`src/rtl/decrypt_session_ctrl.sv`:
```
// decrypt_session_ctrl: sequences one decrypt session through the processor wrapper --
// byte-stream load, RAM write burst, program execution under a timeout, plaintext read-back.
module decrypt_session_ctrl #(
    parameter int          BUF_LEN        = 108,
    parameter logic [11:0] RESULT_BASE    = 12'd1700,
    parameter int          RESULT_LEN     = 108,
    parameter int          TIMEOUT_CYCLES = 1000000
) (
    input  logic        clock,
    input  logic        reset,
    input  logic        start,
    input  logic [1:0]  mode,
    input  logic [4:0]  shift_in,
    input  logic [7:0]  rx_data,
    input  logic        rx_valid,
    output logic        rx_ready,
    output logic [1:0]  cpu_en,
    output logic [7:0]  char_buffer_data,
    output logic [4:0]  shift_amt_data,
    output logic [1:0]  program_sel,
    output logic [11:0] read_addr,
    input  logic [31:0] read_data,
    input  logic        done_flag,
    output logic [7:0]  tx_data,
    output logic        tx_valid,
    input  logic        tx_ready,
    output logic        busy,
    output logic        error
);

    localparam logic [1:0] CPU_IDLE  = 2'b00;
    localparam logic [1:0] CPU_WRITE = 2'b01;
    localparam logic [1:0] CPU_EXEC  = 2'b10;
    localparam logic [1:0] MODE_EN   = 2'b01;
    localparam logic [1:0] MODE_BF   = 2'b10;

    localparam logic [6:0]  BUF_LAST = 7'(BUF_LEN - 1);
    localparam logic [6:0]  RES_LAST = 7'(RESULT_LEN - 1);
    localparam logic [19:0] TO_LAST  = 20'(TIMEOUT_CYCLES - 1);

    typedef enum logic [3:0] {
        S_IDLE,
        S_LOAD,
        S_SHIFT,
        S_WRITE,
        S_EXEC,
        S_RD_ADDR,
        S_RD_CAPT,
        S_RD_HOLD,
        S_DONE
    } state_t;

    state_t      state, next_state;
    logic [1:0]  mode_q;
    logic [4:0]  shift_q;
    logic [6:0]  ld_idx, wr_idx, rd_idx;
    logic [19:0] to_cnt;
    logic [7:0]  buf_mem [BUF_LEN];

    logic start_ok;
    logic rx_fire;
    logic timeout_hit;
    logic unused_read_bits;

    assign start_ok         = start && (mode == MODE_EN || mode == MODE_BF);
    assign rx_fire          = rx_valid && rx_ready;
    assign timeout_hit      = (to_cnt == TO_LAST);
    assign program_sel      = mode_q;
    assign unused_read_bits = ^read_data[31:8];

    // NOTE: every clocked process assigns with <= so all registers see pre-edge values.
    always_ff @(posedge clock) begin
        if (reset) state <= S_IDLE;
        else       state <= next_state;
    end

    always_comb begin
        next_state = state;
        case (state)
            S_IDLE:    if (start_ok) next_state = S_LOAD;
            S_LOAD: begin
                if (rx_fire && ld_idx == BUF_LAST)
                    next_state = (mode_q == MODE_EN) ? S_SHIFT : S_WRITE;
            end
            S_SHIFT:   next_state = S_WRITE;
            S_WRITE:   if (wr_idx == BUF_LAST) next_state = S_EXEC;
            S_EXEC: begin
                // Completion beats a coincident timeout.
                if (done_flag)        next_state = S_RD_ADDR;
                else if (timeout_hit) next_state = S_DONE;
            end
            S_RD_ADDR: next_state = S_RD_CAPT;
            S_RD_CAPT: next_state = S_RD_HOLD;
            S_RD_HOLD: begin
                if (tx_ready)
                    next_state = (rd_idx == RES_LAST) ? S_DONE : S_RD_ADDR;
            end
            S_DONE:    next_state = S_DONE;
            default:   next_state = S_IDLE;
        endcase
    end

    // NOTE: all outputs get a default before the case so no path leaves one unassigned.
    always_comb begin
        rx_ready         = 1'b0;
        cpu_en           = CPU_IDLE;
        shift_amt_data   = '0;
        char_buffer_data = '0;
        read_addr        = '0;
        busy             = 1'b1;
        case (state)
            S_IDLE, S_DONE: busy = 1'b0;
            S_LOAD:         rx_ready = 1'b1;
            // A nonzero shift overrides CPU register writes, so it is driven for this cycle only.
            S_SHIFT:        shift_amt_data = shift_q;
            S_WRITE: begin
                cpu_en           = CPU_WRITE;
                char_buffer_data = buf_mem[wr_idx];
            end
            S_EXEC:         cpu_en = CPU_EXEC;
            S_RD_ADDR:      read_addr = RESULT_BASE + {5'd0, rd_idx};
            default:        ;
        endcase
    end

    always_ff @(posedge clock) begin
        if (reset) begin
            mode_q   <= '0;
            shift_q  <= '0;
            error    <= 1'b0;
            ld_idx   <= '0;
            wr_idx   <= '0;
            rd_idx   <= '0;
            to_cnt   <= '0;
            tx_data  <= '0;
            tx_valid <= 1'b0;
        end else begin
            case (state)
                S_IDLE: begin
                    if (start_ok) begin
                        mode_q  <= mode;
                        shift_q <= shift_in;
                        error   <= 1'b0;
                        ld_idx  <= '0;
                        wr_idx  <= '0;
                        rd_idx  <= '0;
                        to_cnt  <= '0;
                    end
                end
                S_LOAD:  if (rx_fire) ld_idx <= ld_idx + 7'd1;
                S_WRITE: wr_idx <= wr_idx + 7'd1;
                S_EXEC: begin
                    to_cnt <= to_cnt + 20'd1;
                    if (timeout_hit && !done_flag) error <= 1'b1;
                end
                S_RD_CAPT: begin
                    tx_data  <= read_data[7:0];
                    tx_valid <= 1'b1;
                end
                S_RD_HOLD: begin
                    if (tx_ready) begin
                        tx_valid <= 1'b0;
                        rd_idx   <= rd_idx + 7'd1;
                    end
                end
                default: ;
            endcase
        end
    end

    // NOTE: the byte buffer has no reset; LOAD rewrites every entry before WRITE reads it.
    always_ff @(posedge clock) begin
        if (state == S_LOAD && rx_fire) buf_mem[ld_idx] <= rx_data;
    end

endmodule

```
`config.mk`:
```
export PLATFORM = ihp-sg13g2
export DESIGN_NAME = decrypt_session_ctrl
export DESIGN_NICKNAME = d
export VERILOG_FILES = /design/src/rtl/decrypt_session_ctrl.sv
export SDC_FILE = /design/constraint.sdc
export NUM_CORES = 1
export LEC_CHECK = 0
export BUFFER_PORTS_ARGS = -buffer_cell sg13g2_buf_2
export CORE_MARGIN = 35
export CORE_UTILIZATION = 29
export CTS_BUF_LIST = sg13g2_buf_8 sg13g2_buf_16
export DETAILED_ROUTE_END_ITERATION = 8
export GPL_ROUTABILITY_DRIVEN = 0
export PLACE_DENSITY = 0.44
export SLEW_MARGIN = 20
export SYNTH_ARGS = -nofsm -noshare
export SYNTH_HDL_FRONTEND = slang
export SYNTH_SLANG_ARGS = --single-unit
```
`constraint.sdc`:
```
create_clock -name clock -period 5.35 [get_ports clock]
set_clock_uncertainty 0.15 [all_clocks]
set_input_delay 0.8025 -clock clock [delete_from_list [all_inputs] [get_ports clock]]
set_output_delay 0.8025 -clock clock [all_outputs]
set_load 0.02 [all_outputs]
```
== Word-level counts from Yosys, hierarchy flattened ==
Memory sizes are Yosys's and may differ from the RTL's. A register that Yosys moved wholly into a read port is not among the register bits.
Cells that the tools add are included.
Cells by class
  add/sub/neg operators: 5
  multiplexer cells: 32
  equal/unequal tests: 22
  reductions and logical operators: 22
Operators with widths (count)
  7-bit case mux with 2 select lines: 3
  20-bit case mux with 2 select lines: 1
  4-bit case mux with 9 select lines: 1
  7-bit 2-to-1 mux: 5
  4-bit 2-to-1 mux: 7
  7-bit by 1-bit adder with 7-bit output, second input constant: 3
  7-bit equality test, second input constant: 3
  20-bit by 1-bit adder with 20-bit output, second input constant: 1
  20-bit equality test, second input constant: 1
  20-bit 2-to-1 mux: 1
  4-bit by 3-bit equality test with 1-bit output, second input constant: 4
  11-bit by 7-bit adder with 12-bit output, first input constant: 1
  12-bit 2-to-1 mux: 1
  2-bit inequality test, second input constant: 6
  2-bit nonzero test: 5
  3-bit AND reduction: 3
  4-bit by 2-bit equality test with 1-bit output, second input constant: 2
  1-bit 2-to-1 mux: 8
  8-bit 2-to-1 mux: 1
  2-bit AND reduction: 4
  1-bit logical AND: 5
  5-bit 2-to-1 mux: 1
  5-bit AND reduction: 1
  2-bit by 1-bit equality test with 1-bit output, second input constant: 2
  10 further kinds: 11
Word-level totals
  bits in registers: 62
  output and inout port bits: 41
  word-level logic and storage cells: 92
  memories kept: 1
  input bits: 53
  bits in writable memories: 864
Memories
  buf_mem: depth 108, bits a word 8, read ports 1, clocked after memory_dff 1, wr ports 1, line 58  | logic [7:0] buf_mem [BUF_LEN];

== Logic depth before layout (Yosys ltp) ==
Gate-level depths: netlist of run 1.
  depth in word-level cells: 7
  gate-level depth with buffers: 13
  depth with buffers taken out: 7

== Least setup slack after synthesis of run 1 ==
No wires, ideal clock.
  path type: register to output
  start point: reg (tool-made name)
  end point: out char_buffer_data[3]
  arrival: 1.387 ns
  data required time: 4.398 ns
  path buffers: 3
  cell stages (with the launch flop): 9
  slack: 3.011 ns
  cell sequence: dfrbpq_1 -> buf_2 -> buf_2 -> buf_2 -> mux4_1 -> mux4_1 -> a22oi_1 -> nand2b_1 -> a21oi_1
RTL lines
  end: declaration: line 18  | output logic [7:0] char_buffer_data,

==> flow_summary.json, run 1 <==
{
  "crit_chain": "buf_1 -> buf_1 -> buf_1 -> mux4_1 -> mux2_1 -> nor2_1 -> a21oi_1 -> o21ai_1 -> a221oi_1 -> buf_2",
  "crit_top_cell": "buf_1",
  "grt_pass1_wl_um": 254000,
  "dpl.hpwl_um": 133000,
  "area_growth_pct": 16.8,
  "cts_tree": "built",
  "crit_path_end_kind": "primary output",
  "totalWireLength_um": 181000,
  "ys_ff_latch": 933,
  "rsz0062_at_grt": "no",
  "crit_fanout": 8,
  "drv_cap": 0,
  "tns_ps": 0,
  "vias": 26200,
  "p_leak_nw": 12000,
  "num_io_pins": 94,
  "core_area_um2": 278000,
  "antennaDiodeCount": 0,
  "die-area_um2": 360000,
  "ant_nets": 0,
  "setup_viol": 0,
  "fin_nets": 4360,
  "period_share": 0.815,
  "clk_pin_slew_worst_paths_ps": 20,
  "worst_setup_path_start_kind": "register",
  "grt_pass1_vias": 28800,
  "cts_setup_buffers": 0,
  "cpPeakStageDelay_ps": 520,
  "grt.total_usage": 0.0639,
  "yosysWarnings": 1,
  "drt_pass1_iterations": 5,
  "irDropWorstVdd_v": 0.00408,
  "power.density_nw_per_um2": 188,
  "num_tap_cells": 0,
  "syn_area_um2": 81400,
  "violations": "fanout limit",
  "r2r_start": "state[3]",
  "cts_sinks": 933,
  "hold_violations": 0,
  "yosysSeqAreaShare": 0.562,
  "fmax_ghz": 0.229,
  "drv_fanout": 1,
  "worstHoldStart": "to_cnt[5]",
  "synth_compound_area_frac": 0.0261,
  "arrival_ps": 3410,
  "clk_latency_ps": 420,
  "slowest_stage": "a221oi_1",
  "clockBufferDepth": 4,
  "synth_xor_area_frac": 0.00339,
  "ys_types": 40,
  "drive_above_1_share": 0.0681,
  "run_status": "finished with violations",
  "grt_max_degree": 17,
  "cts_resized": 0,
  "crit_type": "register to primary output",
  "synthCells": 3229,
  "start_util": 0.293,
  "final_cell_mix": "933 x dfrbpq_1, 933 x tiehi, 931 x mux2_1, 284 x buf_1, 208 x mux4_1",
  "min_path_type": "register to register",
  "port-buffer-count": 68,
  "wl_per_cell_um": 42.0,
  "num_rows": 139,
  "cts_buffers": 166,
  "p_total_mw": 17.9,
  "drv_slew": 0,
  "hold_buffers": 0,
  "synth_simple_gate_area_share": 0.0538,
  "tightestPinTransition_ps": 945,
  "drc": 0,
  "cts-htree-levels": 5,
  "fin_crit_ps": 4360,
  "synth_comb_area_leader": "multiplexers",
  "synthMuxAreaShare": 0.305,
  "vias_per_cell": 6.06,
  "die_w_um": 600,
  "drt_iter0_markers": 1032,
  "grt.overflow.total": 0,
  "syn_avg_cell_area_um2": 25.2,
  "grt_antenna_before_repair": 1,
  "slew_headroom": 0.623,
  "fillers": 17200,
  "required_ps": 4400,
  "die_h_um": 600,
  "synth_ff_type": "dfrbpq_1",
  "root_buffer": "buf_16"
}
-- sequential cells by signal, summed over array words and instances, names as in the netlist, named ones only --
name and count:
ld_idx 7, to_cnt 20, rd_idx 7, wr_idx 7, shift_q 5, tx_data 8, program_sel 2, buf_mem 864
state 4, tx_valid 1, error 1
-- worst max-delay path, delay by kind of cell (launching register included) --
kind | cells | cell delay [ps]
and+or+nand+nor | 1 | 40
AOI/OAI and AO/OA | 3 | 820
buffers and inverters | 4 | 1230
DFF | 1 | 490
muxes | 2 | 390
-- routing by layer --
metal	wire length, µm	up-vias	GRT usage	share of wire
Metal5	0	-	0	0
Metal4	1400	0	0.000101	0.0077
Metal3	87400	184	0.114	0.48
Metal2	92600	12200	0.144	0.51
Metal1	-	13700	-	-
-- kinds of logic (layout without fill, tap and decap cells) --
group | count (synthesis) | in the layout
multiplexers | 1139 | 1139
AO/OA/AOI/OAI | 220 | 220
buffers and inverters | 407 | 563
flip-flops | 933 | 933
other | 2 | 934
XOR/XNOR | 19 | 19
AND/OR/NAND/NOR | 509 | 509
-- area by class of cell --
cell class	instances	area, µm²	area share
Timing Repair Buffer	364	2810	0.0296
Tie cell	934	6780	0.0713
Clock buffer	178	8050	0.0847
Inverter	21	116	0.00122
Sequential cell	933	45700	0.481
Multi-Input combinational cell	1887	31600	0.332
-- final timing paths --
check,cells past startpoint,endpoint,slack [ps]
worst max-delay path,10,char_buffer_data[5],990
worst min-delay path,2,to_cnt[5],130
worst max register to register,5,buf_mem[65][3],2510
worst min register to register,2,to_cnt[5],130
-- power breakdown --
group / internal [mW] / total [mW] / switching (mW)
registers: 9.60 / 9.64 / 0.0450
clock network: 4.83 / 7.19 / 2.35
logic: 0.425 / 1.01 / 0.587
-- synthesized netlist by cell type (2+ instances only) --
master    number  area share
mux2_1       931        0.21
nor2b_1       25      0.0028
a221oi_1      12      0.0021
nor2_1       135       0.012
nand4_1       21      0.0028
xnor2_1       10      0.0018
nor2b_2        3     0.00047
dfrbpq_1     933        0.56
inv_1         20      0.0013
or3_1          2     0.00031
nand2b_1      78      0.0087
nor3_1        16      0.0018
or4_1          3     0.00054
xor2_1         9      0.0016
buf_8         12      0.0035
buf_4         98       0.017
nand2_1      114       0.010
a22oi_1       31      0.0041
mux4_1       208       0.097
buf_1        166       0.015
or2_1          8     0.00089
nand3_1       29      0.0032
and3_1         6     0.00094
a21oi_1       92       0.010
nor2_2        27      0.0036
nor4_1         8      0.0011
a21o_1         3     0.00047
o21ai_1       82      0.0091
and2_1        24      0.0027
nand3b_1       4     0.00062
buf_2        109       0.012
nor3_2         2     0.00040
-- stage by stage --
step           instances  instance area (µm²)  setup slack (ps)  utilization  hold slack (ps)
6_report            4317                95100               991        0.342              134
3_3_place_gp        4139                87000              1320        0.313              133
5_1_grt             4317                95100               610        0.342              160
3_5_place_dp        4139                87000              1320        0.313              127
4_1_cts             4317                95100               760        0.342              134
2_1_floorplan       4161                88100              3010            -              115
Power figures use the tool's default switching activity.
==> inputs of run 2 (changes only) <==
--- a/config.mk
+++ b/config.mk
@@ -5,6 +5,7 @@
 export SDC_FILE = /design/constraint.sdc
 export NUM_CORES = 1
 export LEC_CHECK = 0
+export ABC_AREA = 1
 export BUFFER_PORTS_ARGS = -buffer_cell sg13g2_buf_2
 export CORE_MARGIN = 35
 export CORE_UTILIZATION = 29
==> constraint.sdc (replaced) <==
create_clock -name clock -period 4.4 [get_ports clock]
set_clock_uncertainty 0.15 [all_clocks]
set_input_delay 0.66 -clock clock [delete_from_list [all_inputs] [get_ports clock]]
set_output_delay 0.66 -clock clock [all_outputs]
set_load 0.02 [all_outputs]
==> flow_summary.json, run 2 <==
{
  "drive_above_1_share": 0.0506,
  "grt_pass1_wl_um": 299000,
  "drt_iter0_markers": 1396,
  "drv_fanout": 1,
  "cts_buffers": 166,
  "clk_latency_ps": 440,
  "vias": 38700,
  "num_rows": 143,
  "root_buffer": "buf_16",
  "crit_fanout": 8,
  "clockPowerShare": 0.399,
  "ant_nets": 0,
  "violations": "fanout limit",
  "arrival_ps": 2980,
  "grt.overflow.total": 0,
  "yosysWarnings": 1,
  "grt_pass1_vias": 40000,
  "top_register": "buf_mem",
  "reg.largest.list": "buf_mem (864), to_cnt (20), tx_data (8)",
  "clk_pin_slew_worst_paths_ps": 20,
  "yosys.area.top_type": "dfrbpq_1",
  "rsz0062_at_grt": "no",
  "fin_crit_ps": 3790,
  "irDropWorstVdd_v": 0.00629,
  "largest_reg_flops": 864,
  "cpPeakStageDelay_ps": 260,
  "cts_tree": "built",
  "cts_resized": 0,
  "port-buffer-count": 68,
  "cts_setup_buffers": 0,
  "num_io_pins": 94,
  "power.density_nw_per_um2": 221,
  "period_share": 0.862,
  "hold_violations": 0,
  "drv_cap": 0,
  "core_area_um2": 294000,
  "grt_max_degree": 17,
  "min_path_type": "register to register",
  "regArea_um2": 45700,
  "crit_top_cell": "nand3_1",
  "tns_ps": 0,
  "start_util": 0.292,
  "cts-htree-levels": 5,
  "drt_pass1_iterations": 5,
  "r2r_start": "state[0]",
  "ys_types": 34,
  "worst_setup_path_start_kind": "register",
  "r2r_slack_ps": 1590,
  "totalWireLength_um": 204000,
  "vias_per_cell": 5.68,
  "crit_path_end_kind": "primary output",
  "synth_top_area_frac": 0.531,
  "fin_nets": 6860,
  "holdWs_ps": 133,
  "power_frac_comb": 0.066,
  "num_tap_cells": 0,
  "p_sw_frac": 0.183,
  "clockBufferDepth": 4,
  "slowest_stage": "dfrbpq_2",
  "syn_area_um2": 86100,
  "required_ps": 3590,
  "syn_avg_cell_area_um2": 15.6,
  "pre_cts_slack_ps": 739,
  "p_leak_nw": 12600,
  "ys_top_cells_by_area": "dfrbpq_1 53%, o21ai_1 12%, nand2_1 11%",
  "wl_per_cell_um": 30.0,
  "worstHoldStart": "buf_mem[25][5]",
  "die-area_um2": 378000,
  "ys_ff_latch": 933,
  "grt.total_usage": 0.0684,
  "synth.most_common_cell": "nand2_1",
  "p_switching_mw": 4.02,
  "tightestPinTransition_ps": 1320,
  "drv_slew": 0,
  "fmax_ghz": 0.264,
  "final_cell_mix": "1314 x nand2_1, 1099 x o21ai_1, 933 x tiehi, 932 x dfrbpq_1, 652 x buf_1",
  "intPower_mw": 17.9,
  "cts_sinks": 933,
  "die_h_um": 615,
  "dpl.hpwl_um": 154000,
  "area_growth_pct": 15.5,
  "yosysSeqAreaShare": 0.531,
  "multi_input_area_um2": 31800,
  "synth_common_cells": "1314 x nand2_1, 1099 x o21ai_1, 933 x dfrbpq_1, 501 x nand3_1, 275 x a21oi_1",
  "mostFrequentLayoutCell": "nand2_1",
  "run_status": "finished with violations",
  "synthCells": 5529,
  "hold_buffers": 0,
  "slew_headroom": 0.473,
  "drc": 0,
  "synth_ff_type": "dfrbpq_1",
  "crit_chain": "buf_2 -> buf_4 -> buf_1 -> buf_1 -> buf_1 -> buf_1 -> nor2_1 -> nand3b_1 -> nand3_1 -> nand3_1 -> nand3_1 -> nand3_1 -> nand3_1 -> nor2b_1 -> buf_2",
  "setup_viol": 0,
  "crit_type": "register to primary output",
  "die_w_um": 615,
  "finalWorstSetupSlack_ps": 609,
  "seq_power_share": 0.534,
  "grt_antenna_before_repair": 1,
  "fillers": 19500
}
==> run 2: cell families (layout without fill, tap and decap cells) <==
group           after synthesis  count (layout)  share of synthesized area
compound gates             1394            1394                      0.147
xor+xnor                      4               4                   0.000674
other cells                   2             935                   0.000169
buf+inv                     839            1195                      0.100
simple gates               2355            2355                      0.220
mux                           2               2                   0.000421
flops                       933             933                      0.531
==> run 2: final timing paths <==
path         cells after the start                   to
min                              2       buf_mem[25][5]
max reg2reg                      8       buf_mem[19][2]
min reg2reg                      2       buf_mem[25][5]
max                             15  char_buffer_data[2]
==> run 2: critical path: cells and delay by family, from the launching register on <==
kind	cells	cell delay [ps]
flip-flops	1	260
AND/OR/NAND/NOR	8	960
buffers and inverters	7	1300
==> run 2: metrics by stage <==
step / util / cell area, µm² / power (mW) / instances
6_report: 0.338 / 99400 / 22.0 / 6818
5_1_grt: 0.338 / 99400 / 22.6 / 6817
4_1_cts: 0.338 / 99400 / 22.1 / 6817
3_5_place_dp: 0.310 / 91400 / 13.3 / 6639
3_3_place_gp: 0.310 / 91400 / 13.3 / 6639
2_1_floorplan: - / 92900 / 12.8 / 6461
==> run 2: power by group through the flow <==
stage / clock (mW) / sequential [mW] / combinational (mW)
after detailed placement: 0 / 11.8 / 1.48
after global routing: 9.22 / 11.7 / 1.66
after CTS: 8.88 / 11.7 / 1.48
after floorplan: 0 / 11.8 / 0.974
final: 8.77 / 11.7 / 1.46
after global placement: 0 / 11.8 / 1.48
==> run 2: layout make-up <==
type | count | share of cell area
clock buffer | 178 | 0.0810
multi-input combinational | 3755 | 0.319
sequential | 933 | 0.460
inverter | 267 | 0.0149
tie | 934 | 0.0682
timing repair buffer | 750 | 0.0570
antenna | 1 | 0.0000547
==> run 2: layer usage <==
layer | wire (µm) | track usage | share of wire
Metal4 | 2650 | 0.000258 | 0.013
Metal2 | 103000 | 0.154 | 0.50
Metal3 | 98500 | 0.122 | 0.48
Metal5 | 0 | 0 | 0
